<file path="config.mk">
export PLATFORM = ihp-sg13g2
export DESIGN_NAME = i2c_req_arbiter_flat
export DESIGN_NICKNAME = d
export VERILOG_FILES = /design/src/rtl/i2c_req_arbiter_if.sv /design/src/rtl/i2c_req_arbiter.sv /design/src/flat_wrapper.sv
export SDC_FILE = /design/constraint.sdc
export NUM_CORES = 1
export LEC_CHECK = 0
export ABC_AREA = 1
export BUFFER_PORTS_ARGS = -buffer_cell sg13g2_buf_2
export CORE_UTILIZATION = 54
export CTS_CLUSTER_DIAMETER = 60
export DETAILED_ROUTE_END_ITERATION = 8
export PLACE_DENSITY = 0.8
export SKIP_LAST_GASP = 1
export SLEW_MARGIN = 5
export SYNTH_ARGS = -nofsm -noshare
export SYNTH_HDL_FRONTEND = slang
export SYNTH_SLANG_ARGS = --single-unit
</file>
<file path="constraint.sdc">
create_clock -name sys_clk_i -period 1.5 [get_ports sys_clk_i]
set_clock_uncertainty 0.05 [all_clocks]
set_input_delay 0 -clock sys_clk_i [delete_from_list [all_inputs] [get_ports sys_clk_i]]
set_output_delay 0 -clock sys_clk_i [all_outputs]
set_load 0.005 [all_outputs]
</file>
<file path="src/rtl/i2c_req_arbiter_if.sv">
// rtl/i2c_req_arbiter_if.sv - requester and engine signal bundle for the I2C request arbiter
interface i2c_req_arbiter_if;
    // requester 0
    logic       req0_i;
    logic       req0_wr_i;
    logic [2:0] req0_dev_i;
    logic [7:0] req0_word_i;
    logic [7:0] req0_wdata_i;
    logic       ack0_o;
    logic       done0_o;
    logic       err0_o;
    // requester 1
    logic       req1_i;
    logic       req1_wr_i;
    logic [2:0] req1_dev_i;
    logic [7:0] req1_word_i;
    logic [7:0] req1_wdata_i;
    logic       ack1_o;
    logic       done1_o;
    logic       err1_o;
    // shared read result
    logic [7:0] rd_data_o;
    // engine side
    logic [2:0] eng_dev_o;
    logic [7:0] eng_word_o;
    logic [7:0] eng_wdata_o;
    logic       eng_wr_start_o;
    logic       eng_rd_start_o;
    logic       eng_busy_i;
    logic [7:0] eng_rd_data_i;
    logic       eng_rst_n_o;

    // arbiter side
    modport slave (
        input  req0_i, req0_wr_i, req0_dev_i, req0_word_i, req0_wdata_i,
        input  req1_i, req1_wr_i, req1_dev_i, req1_word_i, req1_wdata_i,
        input  eng_busy_i, eng_rd_data_i,
        output ack0_o, done0_o, err0_o, ack1_o, done1_o, err1_o, rd_data_o,
        output eng_dev_o, eng_word_o, eng_wdata_o,
        output eng_wr_start_o, eng_rd_start_o, eng_rst_n_o
    );

    // requesters plus engine side
    modport master (
        output req0_i, req0_wr_i, req0_dev_i, req0_word_i, req0_wdata_i,
        output req1_i, req1_wr_i, req1_dev_i, req1_word_i, req1_wdata_i,
        output eng_busy_i, eng_rd_data_i,
        input  ack0_o, done0_o, err0_o, ack1_o, done1_o, err1_o, rd_data_o,
        input  eng_dev_o, eng_word_o, eng_wdata_o,
        input  eng_wr_start_o, eng_rd_start_o, eng_rst_n_o
    );
endinterface

</file>
<file path="src/rtl/i2c_req_arbiter.sv">
// rtl/i2c_req_arbiter.sv - round-robin sharing of one single-byte I2C engine with watchdog recovery
module i2c_req_arbiter #(
    parameter int TIMEOUT_CYC = 4096,
    parameter int START_CYC   = 8,
    parameter int RECOVER_CYC = 16
) (
    input  logic             sys_clk_i,
    input  logic             rst_i,
    i2c_req_arbiter_if.slave bus
);

    localparam int TOT_W   = ($clog2(TIMEOUT_CYC) > 0) ? $clog2(TIMEOUT_CYC) : 1;
    localparam int START_W = ($clog2(START_CYC)   > 0) ? $clog2(START_CYC)   : 1;
    localparam int REC_W   = ($clog2(RECOVER_CYC) > 0) ? $clog2(RECOVER_CYC) : 1;

    localparam logic [TOT_W-1:0]   TOT_LAST   = TOT_W'(TIMEOUT_CYC - 1);
    localparam logic [START_W-1:0] START_LAST = START_W'(START_CYC - 1);
    localparam logic [REC_W-1:0]   REC_LAST   = REC_W'(RECOVER_CYC - 1);

    typedef enum logic [2:0] {
        IDLE,
        LAUNCH,
        WAIT_BUSY,
        RUN,
        RECOVER
    } state_t;

    state_t             state;
    logic               last_grant;
    logic               owner;
    logic               cmd_wr;
    logic [TOT_W-1:0]   tot_cnt;
    logic [START_W-1:0] start_cnt;
    logic [REC_W-1:0]   rec_cnt;

    logic       ack0_q, ack1_q, done0_q, done1_q, err0_q, err1_q;
    logic       wr_start_q, rd_start_q, eng_rst_n_q;
    logic [2:0] dev_q;
    logic [7:0] word_q, wdata_q, rd_data_q;

    logic       grant_valid;
    logic       grant_sel;
    logic       sel_wr;
    logic [2:0] sel_dev;
    logic [7:0] sel_word;
    logic [7:0] sel_wdata;

    // Winner selection: a lone requester wins, a tie goes to the one not served last.
    always_comb begin
        grant_valid = bus.req0_i | bus.req1_i;
        grant_sel   = (bus.req0_i & bus.req1_i) ? ~last_grant : bus.req1_i;
        sel_wr      = grant_sel ? bus.req1_wr_i    : bus.req0_wr_i;
        sel_dev     = grant_sel ? bus.req1_dev_i   : bus.req0_dev_i;
        sel_word    = grant_sel ? bus.req1_word_i  : bus.req0_word_i;
        sel_wdata   = grant_sel ? bus.req1_wdata_i : bus.req0_wdata_i;
    end

    // Transaction FSM with registered pulses, command latch and watchdog counters.
    always_ff @(posedge sys_clk_i) begin
        if (rst_i) begin
            state       <= IDLE;
            last_grant  <= 1'b1;
            owner       <= 1'b0;
            cmd_wr      <= 1'b0;
            tot_cnt     <= '0;
            start_cnt   <= '0;
            rec_cnt     <= '0;
            ack0_q      <= 1'b0;
            ack1_q      <= 1'b0;
            done0_q     <= 1'b0;
            done1_q     <= 1'b0;
            err0_q      <= 1'b0;
            err1_q      <= 1'b0;
            wr_start_q  <= 1'b0;
            rd_start_q  <= 1'b0;
            eng_rst_n_q <= 1'b0;
            dev_q       <= '0;
            word_q      <= '0;
            wdata_q     <= '0;
            rd_data_q   <= '0;
        end else begin
            ack0_q      <= 1'b0;
            ack1_q      <= 1'b0;
            done0_q     <= 1'b0;
            done1_q     <= 1'b0;
            err0_q      <= 1'b0;
            err1_q      <= 1'b0;
            wr_start_q  <= 1'b0;
            rd_start_q  <= 1'b0;
            eng_rst_n_q <= 1'b1;
            case (state)
                IDLE: begin
                    if (grant_valid) begin
                        owner      <= grant_sel;
                        cmd_wr     <= sel_wr;
                        dev_q      <= sel_dev;
                        word_q     <= sel_word;
                        wdata_q    <= sel_wdata;
                        ack0_q     <= ~grant_sel;
                        ack1_q     <= grant_sel;
                        last_grant <= grant_sel;
                        state      <= LAUNCH;
                    end
                end
                LAUNCH: begin
                    wr_start_q <= cmd_wr;
                    rd_start_q <= ~cmd_wr;
                    tot_cnt    <= '0;
                    start_cnt  <= '0;
                    state      <= WAIT_BUSY;
                end
                WAIT_BUSY: begin
                    if (tot_cnt != TOT_LAST)     tot_cnt   <= tot_cnt + 1'b1;
                    if (start_cnt != START_LAST) start_cnt <= start_cnt + 1'b1;
                    if (bus.eng_busy_i) begin
                        state <= RUN;
                    end else if (start_cnt == START_LAST) begin
                        eng_rst_n_q <= 1'b0;
                        rec_cnt     <= '0;
                        state       <= RECOVER;
                    end
                end
                RUN: begin
                    if (tot_cnt != TOT_LAST) tot_cnt <= tot_cnt + 1'b1;
                    if (!bus.eng_busy_i) begin
                        done0_q <= ~owner;
                        done1_q <= owner;
                        if (!cmd_wr) rd_data_q <= bus.eng_rd_data_i;
                        state <= IDLE;
                    end else if (tot_cnt == TOT_LAST) begin
                        eng_rst_n_q <= 1'b0;
                        rec_cnt     <= '0;
                        state       <= RECOVER;
                    end
                end
                RECOVER: begin
                    if (rec_cnt == REC_LAST) begin
                        err0_q <= ~owner;
                        err1_q <= owner;
                        state  <= IDLE;
                    end else begin
                        eng_rst_n_q <= 1'b0;
                        rec_cnt     <= rec_cnt + 1'b1;
                    end
                end
                default: state <= IDLE;
            endcase
        end
    end

    assign bus.ack0_o         = ack0_q;
    assign bus.ack1_o         = ack1_q;
    assign bus.done0_o        = done0_q;
    assign bus.done1_o        = done1_q;
    assign bus.err0_o         = err0_q;
    assign bus.err1_o         = err1_q;
    assign bus.rd_data_o      = rd_data_q;
    assign bus.eng_dev_o      = dev_q;
    assign bus.eng_word_o     = word_q;
    assign bus.eng_wdata_o    = wdata_q;
    assign bus.eng_wr_start_o = wr_start_q;
    assign bus.eng_rd_start_o = rd_start_q;
    assign bus.eng_rst_n_o    = eng_rst_n_q;

endmodule
</file>
<file path="src/flat_wrapper.sv">
// flat-port wrapper written by rule: the top's interface ports become plain ports
module i2c_req_arbiter_flat 
#(
    parameter int TIMEOUT_CYC = 4096,
    parameter int START_CYC   = 8,
    parameter int RECOVER_CYC = 16
)
  (sys_clk_i, rst_i, bus_req0_i, bus_req0_wr_i, bus_req0_dev_i, bus_req0_word_i, bus_req0_wdata_i, bus_req1_i, bus_req1_wr_i, bus_req1_dev_i, bus_req1_word_i, bus_req1_wdata_i, bus_eng_busy_i, bus_eng_rd_data_i, bus_ack0_o, bus_done0_o, bus_err0_o, bus_ack1_o, bus_done1_o, bus_err1_o, bus_rd_data_o, bus_eng_dev_o, bus_eng_word_o, bus_eng_wdata_o, bus_eng_wr_start_o, bus_eng_rd_start_o, bus_eng_rst_n_o);
  i2c_req_arbiter_if bus_i ();
  input  logic sys_clk_i;
  input  logic rst_i;
  input wire logic [$bits(bus_i.req0_i)-1:0] bus_req0_i;
  input wire logic [$bits(bus_i.req0_wr_i)-1:0] bus_req0_wr_i;
  input wire logic [$bits(bus_i.req0_dev_i)-1:0] bus_req0_dev_i;
  input wire logic [$bits(bus_i.req0_word_i)-1:0] bus_req0_word_i;
  input wire logic [$bits(bus_i.req0_wdata_i)-1:0] bus_req0_wdata_i;
  input wire logic [$bits(bus_i.req1_i)-1:0] bus_req1_i;
  input wire logic [$bits(bus_i.req1_wr_i)-1:0] bus_req1_wr_i;
  input wire logic [$bits(bus_i.req1_dev_i)-1:0] bus_req1_dev_i;
  input wire logic [$bits(bus_i.req1_word_i)-1:0] bus_req1_word_i;
  input wire logic [$bits(bus_i.req1_wdata_i)-1:0] bus_req1_wdata_i;
  input wire logic [$bits(bus_i.eng_busy_i)-1:0] bus_eng_busy_i;
  input wire logic [$bits(bus_i.eng_rd_data_i)-1:0] bus_eng_rd_data_i;
  output wire logic [$bits(bus_i.ack0_o)-1:0] bus_ack0_o;
  output wire logic [$bits(bus_i.done0_o)-1:0] bus_done0_o;
  output wire logic [$bits(bus_i.err0_o)-1:0] bus_err0_o;
  output wire logic [$bits(bus_i.ack1_o)-1:0] bus_ack1_o;
  output wire logic [$bits(bus_i.done1_o)-1:0] bus_done1_o;
  output wire logic [$bits(bus_i.err1_o)-1:0] bus_err1_o;
  output wire logic [$bits(bus_i.rd_data_o)-1:0] bus_rd_data_o;
  output wire logic [$bits(bus_i.eng_dev_o)-1:0] bus_eng_dev_o;
  output wire logic [$bits(bus_i.eng_word_o)-1:0] bus_eng_word_o;
  output wire logic [$bits(bus_i.eng_wdata_o)-1:0] bus_eng_wdata_o;
  output wire logic [$bits(bus_i.eng_wr_start_o)-1:0] bus_eng_wr_start_o;
  output wire logic [$bits(bus_i.eng_rd_start_o)-1:0] bus_eng_rd_start_o;
  output wire logic [$bits(bus_i.eng_rst_n_o)-1:0] bus_eng_rst_n_o;
  assign bus_i.req0_i = bus_req0_i;
  assign bus_i.req0_wr_i = bus_req0_wr_i;
  assign bus_i.req0_dev_i = bus_req0_dev_i;
  assign bus_i.req0_word_i = bus_req0_word_i;
  assign bus_i.req0_wdata_i = bus_req0_wdata_i;
  assign bus_i.req1_i = bus_req1_i;
  assign bus_i.req1_wr_i = bus_req1_wr_i;
  assign bus_i.req1_dev_i = bus_req1_dev_i;
  assign bus_i.req1_word_i = bus_req1_word_i;
  assign bus_i.req1_wdata_i = bus_req1_wdata_i;
  assign bus_i.eng_busy_i = bus_eng_busy_i;
  assign bus_i.eng_rd_data_i = bus_eng_rd_data_i;
  assign bus_ack0_o = bus_i.ack0_o;
  assign bus_done0_o = bus_i.done0_o;
  assign bus_err0_o = bus_i.err0_o;
  assign bus_ack1_o = bus_i.ack1_o;
  assign bus_done1_o = bus_i.done1_o;
  assign bus_err1_o = bus_i.err1_o;
  assign bus_rd_data_o = bus_i.rd_data_o;
  assign bus_eng_dev_o = bus_i.eng_dev_o;
  assign bus_eng_word_o = bus_i.eng_word_o;
  assign bus_eng_wdata_o = bus_i.eng_wdata_o;
  assign bus_eng_wr_start_o = bus_i.eng_wr_start_o;
  assign bus_eng_rd_start_o = bus_i.eng_rd_start_o;
  assign bus_eng_rst_n_o = bus_i.eng_rst_n_o;
  i2c_req_arbiter #(.TIMEOUT_CYC(TIMEOUT_CYC), .START_CYC(START_CYC), .RECOVER_CYC(RECOVER_CYC)) u_core (.sys_clk_i(sys_clk_i), .rst_i(rst_i), .bus(bus_i));
endmodule
</file>
<file path="ihp-sg13g2_excerpts/config.mk">
# Some lines of ihp-sg13g2/config.mk
# A value set with ?= is a default, which the design's own settings replace.
export DONT_USE_CELLS += \
sg13g2_lgcp_1 \
sg13g2_sighold \
sg13g2_slgcp_1 \
sg13g2_dfrbp_2
export CORE_MARGIN ?= 17.5
export PLACE_DENSITY ?= 0.65
export MIN_ROUTING_LAYER    ?= Metal2
export MAX_ROUTING_LAYER    ?= Metal5
</file>
<file path="ihp-sg13g2_excerpts/tech.lef">
# Some lines of ihp-sg13g2/lef/sg13g2_tech.lef
LAYER Metal2
  TYPE ROUTING ;
  DIRECTION VERTICAL ;
  PITCH 0.48 ;
  WIDTH 0.20 ;
END Metal2
LAYER Metal3
  TYPE ROUTING ;
  DIRECTION HORIZONTAL ;
  PITCH 0.42 ;
  WIDTH 0.20 ;
END Metal3
LAYER Metal4
  TYPE ROUTING ;
  DIRECTION VERTICAL ;
  PITCH 0.48 ;
  WIDTH 0.20 ;
END Metal4
LAYER Metal5
  TYPE ROUTING ;
  DIRECTION HORIZONTAL ;
  PITCH 0.42 ;
  WIDTH 0.20 ;
END Metal5
# Some lines of ihp-sg13g2/lef/sg13g2_stdcell.lef
SITE CoreSite
  CLASS CORE ;
  SIZE 0.48 BY 3.78 ;
END CoreSite
</file>
<file path="ihp-sg13g2_excerpts/setRC.tcl">
# Some lines of ihp-sg13g2/setRC.tcl
# Resistance in kohm and capacitance in pF, per um of wire. Final timing uses extracted values instead.
set_layer_rc -layer Metal2 -resistance 2.53519E-03 -capacitance 1.69121E-04
set_layer_rc -layer Metal3 -resistance 1.54329E-03 -capacitance 1.82832E-04
set_layer_rc -layer Metal4 -resistance 6.31424E-04 -capacitance 1.66454E-04
set_layer_rc -layer Metal5 -resistance 6.84051E-04 -capacitance 8.57431E-05
set_wire_rc -signal -resistance 2.07259E-03 -capacitance 1.73072E-04
set_wire_rc -clock -resistance 2.48603E-03 -capacitance 1.44812E-04
</file>
<file path="ihp-sg13g2_excerpts/cells.lib">
/* Excerpt of the cell library that the flow read, with its values unchanged. Cells: for some kinds
   of gate, the type with the most total area after synthesis. Some cells of the worst setup path
   after layout are included. Delay tables are given for some arcs of that path, cut to the rows and
   columns near its slews and loads. Further tables are examples, with their first few index points
   only. Everything else is left out. */
/* ihp-sg13g2/lib/sg13g2_stdcell_typ_1p20V_25C.lib */
library (sg13g2_stdcell_typ_1p20V_25C) {
  delay_model : table_lookup;
  capacitive_load_unit (1,pf);
  leakage_power_unit : "1pW";
  time_unit : "1ns";
  voltage_unit : "1V";
  nom_temperature : 25;
  nom_voltage : 1.2;
  operating_conditions (sg13g2_stdcell_typ_1p20V_25C) {
    process : 1;
    temperature : 25;
    voltage : 1.2;
  }
  lu_table_template (TIMING_DELAY_7x7ds1) {
    variable_1 : input_net_transition;
    variable_2 : total_output_net_capacitance;
  }
  power_lut_template (passive_POWER_7x1ds1) {
    variable_1 : input_transition_time;
  }
  cell (sg13g2_a21oi_1) {
    area : 9.072;
    cell_leakage_power : 114.477;
    pin (Y) {
      direction : "output";
      function : "!((A1*A2)+B1)";
    }
    pin (A1) {
      direction : "input";
      capacitance : 0.00301392;
    }
    pin (A2) {
      direction : "input";
      capacitance : 0.00304949;
    }
    pin (B1) {
      direction : "input";
      capacitance : 0.00287829;
    }
  }
  cell (sg13g2_buf_2) {
    area : 9.072;
    pin (X) {
      direction : "output";
      function : "A";
      timing () {
        related_pin : "A";
        timing_sense : positive_unate;
        timing_type : combinational;
        cell_fall (TIMING_DELAY_7x7ds1) {
          index_1 ("0.0186, 0.0966");
          index_2 ("0.001, 0.0468, 0.078");
          values ( \
            "0.0610477, 0.122568, 0.157706", \
            "0.0973287, 0.160149, 0.195372" \
          );
        }
      }
    }
    pin (A) {
      direction : "input";
      capacitance : 0.00261926;
    }
  }
  cell (sg13g2_dfrbpq_1) {
    area : 48.9888;
    cell_leakage_power : 510.516;
    pin (Q) {
      direction : "output";
      function : "IQ";
    }
    pin (CLK) {
      direction : "input";
      capacitance : 0.00276968;
      internal_power () {
        rise_power (passive_POWER_7x1ds1) {
          index_1 ("0.0186, 0.0966, 0.174");
          values ( \
            "0.0110468, 0.0106605, 0.0106869" \
          );
        }
      }
    }
    pin (D) {
      direction : "input";
      capacitance : 0.00141962;
    }
    pin (RESET_B) {
      direction : "input";
      capacitance : 0.00508666;
    }
    ff (IQ,IQN) {
      clear : "RESET_B'";
      clocked_on : "CLK";
      next_state : "D";
    }
  }
  cell (sg13g2_dfrbpq_2) {
    area : 50.8032;
    pin (Q) {
      direction : "output";
      function : "IQ";
      timing () {
        related_pin : "CLK";
        timing_sense : non_unate;
        timing_type : rising_edge;
        cell_rise (TIMING_DELAY_7x7ds1) {
          index_1 ("0.0186, 0.0966, 0.174");
          index_2 ("0.001, 0.0468");
          values ( \
            "0.167479, 0.239245", \
            "0.205028, 0.276785", \
            "0.230715, 0.302456" \
          );
        }
      }
    }
    pin (CLK) {
      direction : "input";
      capacitance : 0.00277906;
    }
    pin (D) {
      direction : "input";
      capacitance : 0.00142328;
    }
    pin (RESET_B) {
      direction : "input";
      capacitance : 0.00513072;
    }
    ff (IQ,IQN) {
      clear : "RESET_B'";
      clocked_on : "CLK";
      next_state : "D";
    }
  }
  cell (sg13g2_nand2_1) {
    area : 7.2576;
    cell_leakage_power : 81.2456;
    pin (Y) {
      direction : "output";
      function : "!(A*B)";
    }
    pin (A) {
      direction : "input";
      capacitance : 0.00288593;
    }
    pin (B) {
      direction : "input";
      capacitance : 0.00297812;
    }
  }
  cell (sg13g2_nand3_1) {
    area : 9.072;
    pin (Y) {
      direction : "output";
      function : "!(A*B*C)";
      timing () {
        related_pin : "C";
        timing_sense : negative_unate;
        timing_type : combinational;
        cell_fall (TIMING_DELAY_7x7ds1) {
          index_1 ("0.0186, 0.0966");
          index_2 ("0.001, 0.0234");
          values ( \
            "0.0571511, 0.192513", \
            "0.0828929, 0.223763" \
          );
        }
      }
    }
    pin (A) {
      direction : "input";
      capacitance : 0.00287977;
    }
    pin (B) {
      direction : "input";
      capacitance : 0.00300949;
    }
    pin (C) {
      direction : "input";
      capacitance : 0.00297917;
    }
  }
  cell (sg13g2_nor3_2) {
    area : 16.3296;
    pin (Y) {
      direction : "output";
      function : "!(A+B+C)";
      timing () {
        related_pin : "B";
        timing_sense : negative_unate;
        timing_type : combinational;
        cell_rise (TIMING_DELAY_7x7ds1) {
          index_1 ("0.0966, 0.174, 0.3294");
          index_2 ("0.001, 0.0468");
          values ( \
            "0.0892436, 0.298488", \
            "0.103805, 0.324675", \
            "0.121817, 0.374676" \
          );
        }
      }
    }
    pin (A) {
      direction : "input";
      capacitance : 0.00575969;
    }
    pin (B) {
      direction : "input";
      capacitance : 0.0057518;
    }
    pin (C) {
      direction : "input";
      capacitance : 0.00557185;
    }
  }
}
</file>
# The excerpt's cells in the synthesized netlist

Instances and area:

| library cell     | count | area of all instances (sq um) |
|---|---|---|
| dfrbpq_1         | 61    | 2988.3 |
| a21oi_1          | 65    | 589.7 |
| nand2_1          | 54    | 391.9 |
| nand3_1          | 22    | 199.6 |
| nor3_2           | 2     | 32.7 |
| other types (19) | 183   | 1544.1 |
| all cells        | 387   | 5746.2 |

# Worst setup path after layout, arc by arc

With extracted wires. A load is pins plus wire; the timer also models wire resistance, so a delay can differ from the table's value at that load.

Path type: register to register
Clock arrival at the launching flip-flop: 0.3237 ns

Arc by arc:

| library cell | pins     | transitions  | input wire delay (ns) | input transition (ns) | fanout | load capacitance (pF) | cell delay (ns) |
|---|---|---|---|---|---|---|---|
| dfrbpq_2     | CLK to Q | rise to rise | 0.0000                | 0.0290                | 3      | 0.0140                | 0.1927 |
| nand3_1      | C to Y   | rise to fall | 0.0002                | 0.0417                | 2      | 0.0093                | 0.1153 |
| nor3_2       | B to Y   | fall to rise | 0.0001                | 0.0989                | 3      | 0.0117                | 0.1386 |
| nand4_1      | A to Y   | rise to fall | 0.0000                | 0.1110                | 2      | 0.0110                | 0.1706 |
| nor3_2       | B to Y   | fall to rise | 0.0001                | 0.1581                | 3      | 0.0116                | 0.1511 |
| nand4_1      | C to Y   | rise to fall | 0.0000                | 0.1168                | 1      | 0.0033                | 0.1286 |
| buf_2        | A to X   | fall to fall | 0.0000                | 0.0804                | 4      | 0.0274                | 0.1256 |
| buf_2        | A to X   | fall to fall | 0.0002                | 0.0547                | 4      | 0.0167                | 0.0990 |
| nand3_1      | A to Y   | fall to rise | 0.0002                | 0.0383                | 1      | 0.0108                | 0.0615 |
| nand2_2      | A to Y   | rise to fall | 0.0002                | 0.0753                | 1      | 0.0109                | 0.0679 |
| nor2_2       | B to Y   | fall to rise | 0.0002                | 0.0704                | 1      | 0.0018                | 0.0476 |

Arrival time: 1.6234 ns
Required time: 1.6620 ns
Setup slack: 0.0386 ns

==> impl_metrics.yaml <==
synthesis:
  netlist_area_sq_mm: 0.00575
  synth_cell_types: 24
  yosysWarnings: 1
  ys.flop_type: "dfrbpq_1"
  yosysSeqAreaShare_pct: 52.0
  synth-seq-cells: 61
  syn_area_per_cell_sq_um: 14.8
  syn_inst: 387
pwr:
  power.switching_uw: 1620
  ir_worst_vdd_mv: 17.0
  p_per_area_mw_per_mm2: 696
  power_leakage_uw: 0.177
  pwr-share-comb_pct: 28.2
  p_int_uw: 4290
  clockPowerShare_pct: 21.5
  swShare_pct: 27.4
  seqPwrFrac_pct: 50.3
setup_path:
  cpLargestDelayFamily: "simple AND/OR/NAND/NOR gates"
  worst-path-buf-inv: 2
  required_ns: 1.66
  cpPeakStageDelay_ns: 0.19
  r2r_end: "u_core.tot_cnt[5]"
  worst_setup_path_end_kind: "flop"
  crit_chain: "nand3_1 > nor3_2 > nand4_1 > nor3_2 > nand4_1 > buf_2 > buf_2 > nand3_1 > nand2_2 > nor2_2"
  worst-setup-path-type: "flop to flop"
  slowest_stage: "dfrbpq_2"
  r2r_slack_ns: 0.04
  startpoint_type: "flop"
  cp_max_fo: 4
  crit_arrival_ns: 1.62
  r2r-start: "u_core.tot_cnt[2]"
  reg2regPathDepth: 10
route:
  drtPass1Iterations: 4
  drt.antenna.violating_nets: 0
  drt_iter0_drc: 257
  vias: 3438
  avgViaCountPerCell: 5.40
  wl_per_cell_um: 23.1
  drc: 0
  routed_wl_mm: 14.7
run_status:
  status: "finished, violations left"
  violations: "fanout limit"
die:
  design.core.area_sq_mm: 0.0101
  num_tap_cells: 0
  die-height_um: 138
  initial_core_util_pct: 56.9
  dieArea_sq_mm: 0.0191
  rows: 26
  pin_count: 89
  fp.dieW_um: 138
finish:
  n_antenna_cell: 0
  fin_area_sq_mm: 0.00848
  multi_input_area_sq_mm: 0.00230
  synthToLayoutAreaGrowth_pct: 47.6
  n_fill_cell: 345
  fin_util_pct: 84.0
  ff_latch_area_sq_mm: 0.00299
  fin_nets: 689
  fin_cells: 637
  drive_above_1_share_pct: 23.9
clock_network:
  worstSkewPairLatency_ns: 0.33
  cts_made_buffers: 17
  cts_tree: "done"
  htreeDepth: 4
  cts_root_buffer: "buf_4"
  cts.sinks: 61
  clk_path_buf_depth: 2
  clk_pin_slew_ns: 0.03
min_path:
  holdCritStartpoint: "bus_req0_i"
  whs_path_depth: 5
  hold_path_class: "input pin to flop"
  hold_end: "u_core.owner"
sta:
  slew_headroom_pct: 89.3
  worstMarginPinSlew_ns: 0.267
  setup_viol: 0
  fin_crit_ns: 1.46
  fanout_violations: 1
  grt_setup_unrepaired: "yes"
  finalHoldViolCount: 0
  setup_slack_ns: 0.0386
  whs_ns: 0.0297
  finalMaxSlewViolations: 0
  max_freq_ghz: 0.684
  min_period_over_period_pct: 97.4
placement:
  placed_cell_area_sq_mm: 0.00704
  gp_congestion: 0.542
  place_ws_ns: 0.0288
  portBuffers: 88
  hpwl_mm: 9.04
  place_inst: 551
grt:
  grt_antenna_before_repair: 0
  first_global_vias: 3375
  grtUsageTotal_pct: 10.6
  grt_max_degree: 17
  grt_overflow: 0
  grt_first_pass_wirelength_mm: 22.4
job:
  drv_cap: 0
-- worst max path at each step --
stage	end	cells past startpoint	slack, ns	startpoint
after floorplan	u_core.tot_cnt[6]	9	0.14	u_core.tot_cnt[1]
after global placement	u_core.tot_cnt[0]	9	0.08	u_core.tot_cnt[1]
after detailed placement	u_core.tot_cnt[0]	9	0.03	u_core.tot_cnt[1]
after CTS	u_core.tot_cnt[0]	9	0.009	u_core.tot_cnt[1]
after global routing	u_core.tot_cnt[0]	10	-0.09	u_core.tot_cnt[2]
final	u_core.tot_cnt[5]	10	0.04	u_core.tot_cnt[2]
-- synthesized netlist by cell type (4+ instances only) --
cell type   n  area, sq um
a21oi_1    65          590
buf_1      14          102
buf_4       4         58.1
dfrbpq_1   61         2990
inv_1      51          278
nand2_1    54          392
nand2_2    10          109
nand3_1    22          200
nor2_1     16          116
nor2_2     14          152
nor3_1     19          172
o21ai_1    34          308
-- cells by family (layout without fill, tap and decap cells) --
group / Yosys count / count (layout) / share of synthesized area [%]
AOI/OAI and AO/OA: 99 / 99 / 15.6
buffers and inverters: 72 / 262 / 8.62
DFF: 61 / 61 / 52.0
other: 1 / 61 / 0.126
and+or+nand+nor: 154 / 154 / 23.6
-- power by group through the flow --
| stage | registers, uW | clock network [uW] | logic, uW |
|---|---|---|---|
| after floorplan | 2950 | 0 | 951 |
| after global placement | 2970 | 0 | 1370 |
| after detailed placement | 2980 | 0 | 1420 |
| after CTS | 2960 | 1270 | 1530 |
| after global routing | 3000 | 1370 | 1850 |
| final | 2970 | 1270 | 1670 |
-- tightest hold or removal path: stages --
cell and delay [ns]:
buf_2 0.06, o21ai_1 0.08, buf_2 0.13, nand2_1 0.05, a21oi_1 0.05
-- timing repair --
action                                  CTS  global route
endpoints found under the hold margin    40             0
hold buffers                             53             0
gates resized for setup                   0            17
setup buffers                             0            13
endpoints found under the setup margin    0            24
-- cell usage in the layout, fill, tap and decap left out --
master         instances
nand3b_1               1
buf_1                 43
inv_1                 53
and3_1                 1
nand2_1               52
dlygate4sd3_1         53
nor3_1                16
nor4_2                 1
nand3_1               22
dfrbpq_2               3
buf_2                 92
buf_4                  2
nor2_1                12
nor3_2                 5
nand2_2               12
inv_2                  1
and2_1                 3
tiehi                 61
o21ai_1               34
dfrbpq_1              58
nand2b_1               3
nand4_1                3
nor2_2                18
buf_8                 17
nor2b_1                3
a21oi_1               65
nor4_1                 2
inv_4                  1
-- registers in the layout, summed over array words and instances, names as in the netlist, 3 cells and up --
signal,cells
u_core.bus.eng_dev_o,3
u_core.bus.eng_wdata_o,8
u_core.bus.eng_word_o,8
u_core.bus.rd_data_o,8
u_core.rec_cnt,4
u_core.start_cnt,3
u_core.state,3
u_core.tot_cnt,12
-- area by class of cell --
type / instances / share of cell area, %
Timing Repair Buffer: 190 / 24.2
Clock inverter: 3 / 0.192
Tie cell: 61 / 5.22
Clock buffer: 17 / 4.62
Sequential cell: 61 / 35.3
Inverter: 52 / 3.42
Multi-Input combinational cell: 253 / 27.1
-- through the flow --
stage               total power (uW)  setup TNS, ns
CTS                             5770              0
floorplan                       3900              0
finish                          5910              0
global route                    6220         -0.900
global placement                4330              0
detailed placement              4400              0
-- per-layer routing --
layer	global-route usage, %	wire, um	share of wire [%]
Metal5	0	5	0.034
Metal4	0.804	978	6.6
Metal3	14.0	5450	37
Metal2	30.0	8270	56
Note: power is estimated with default switching activity, not from simulation.
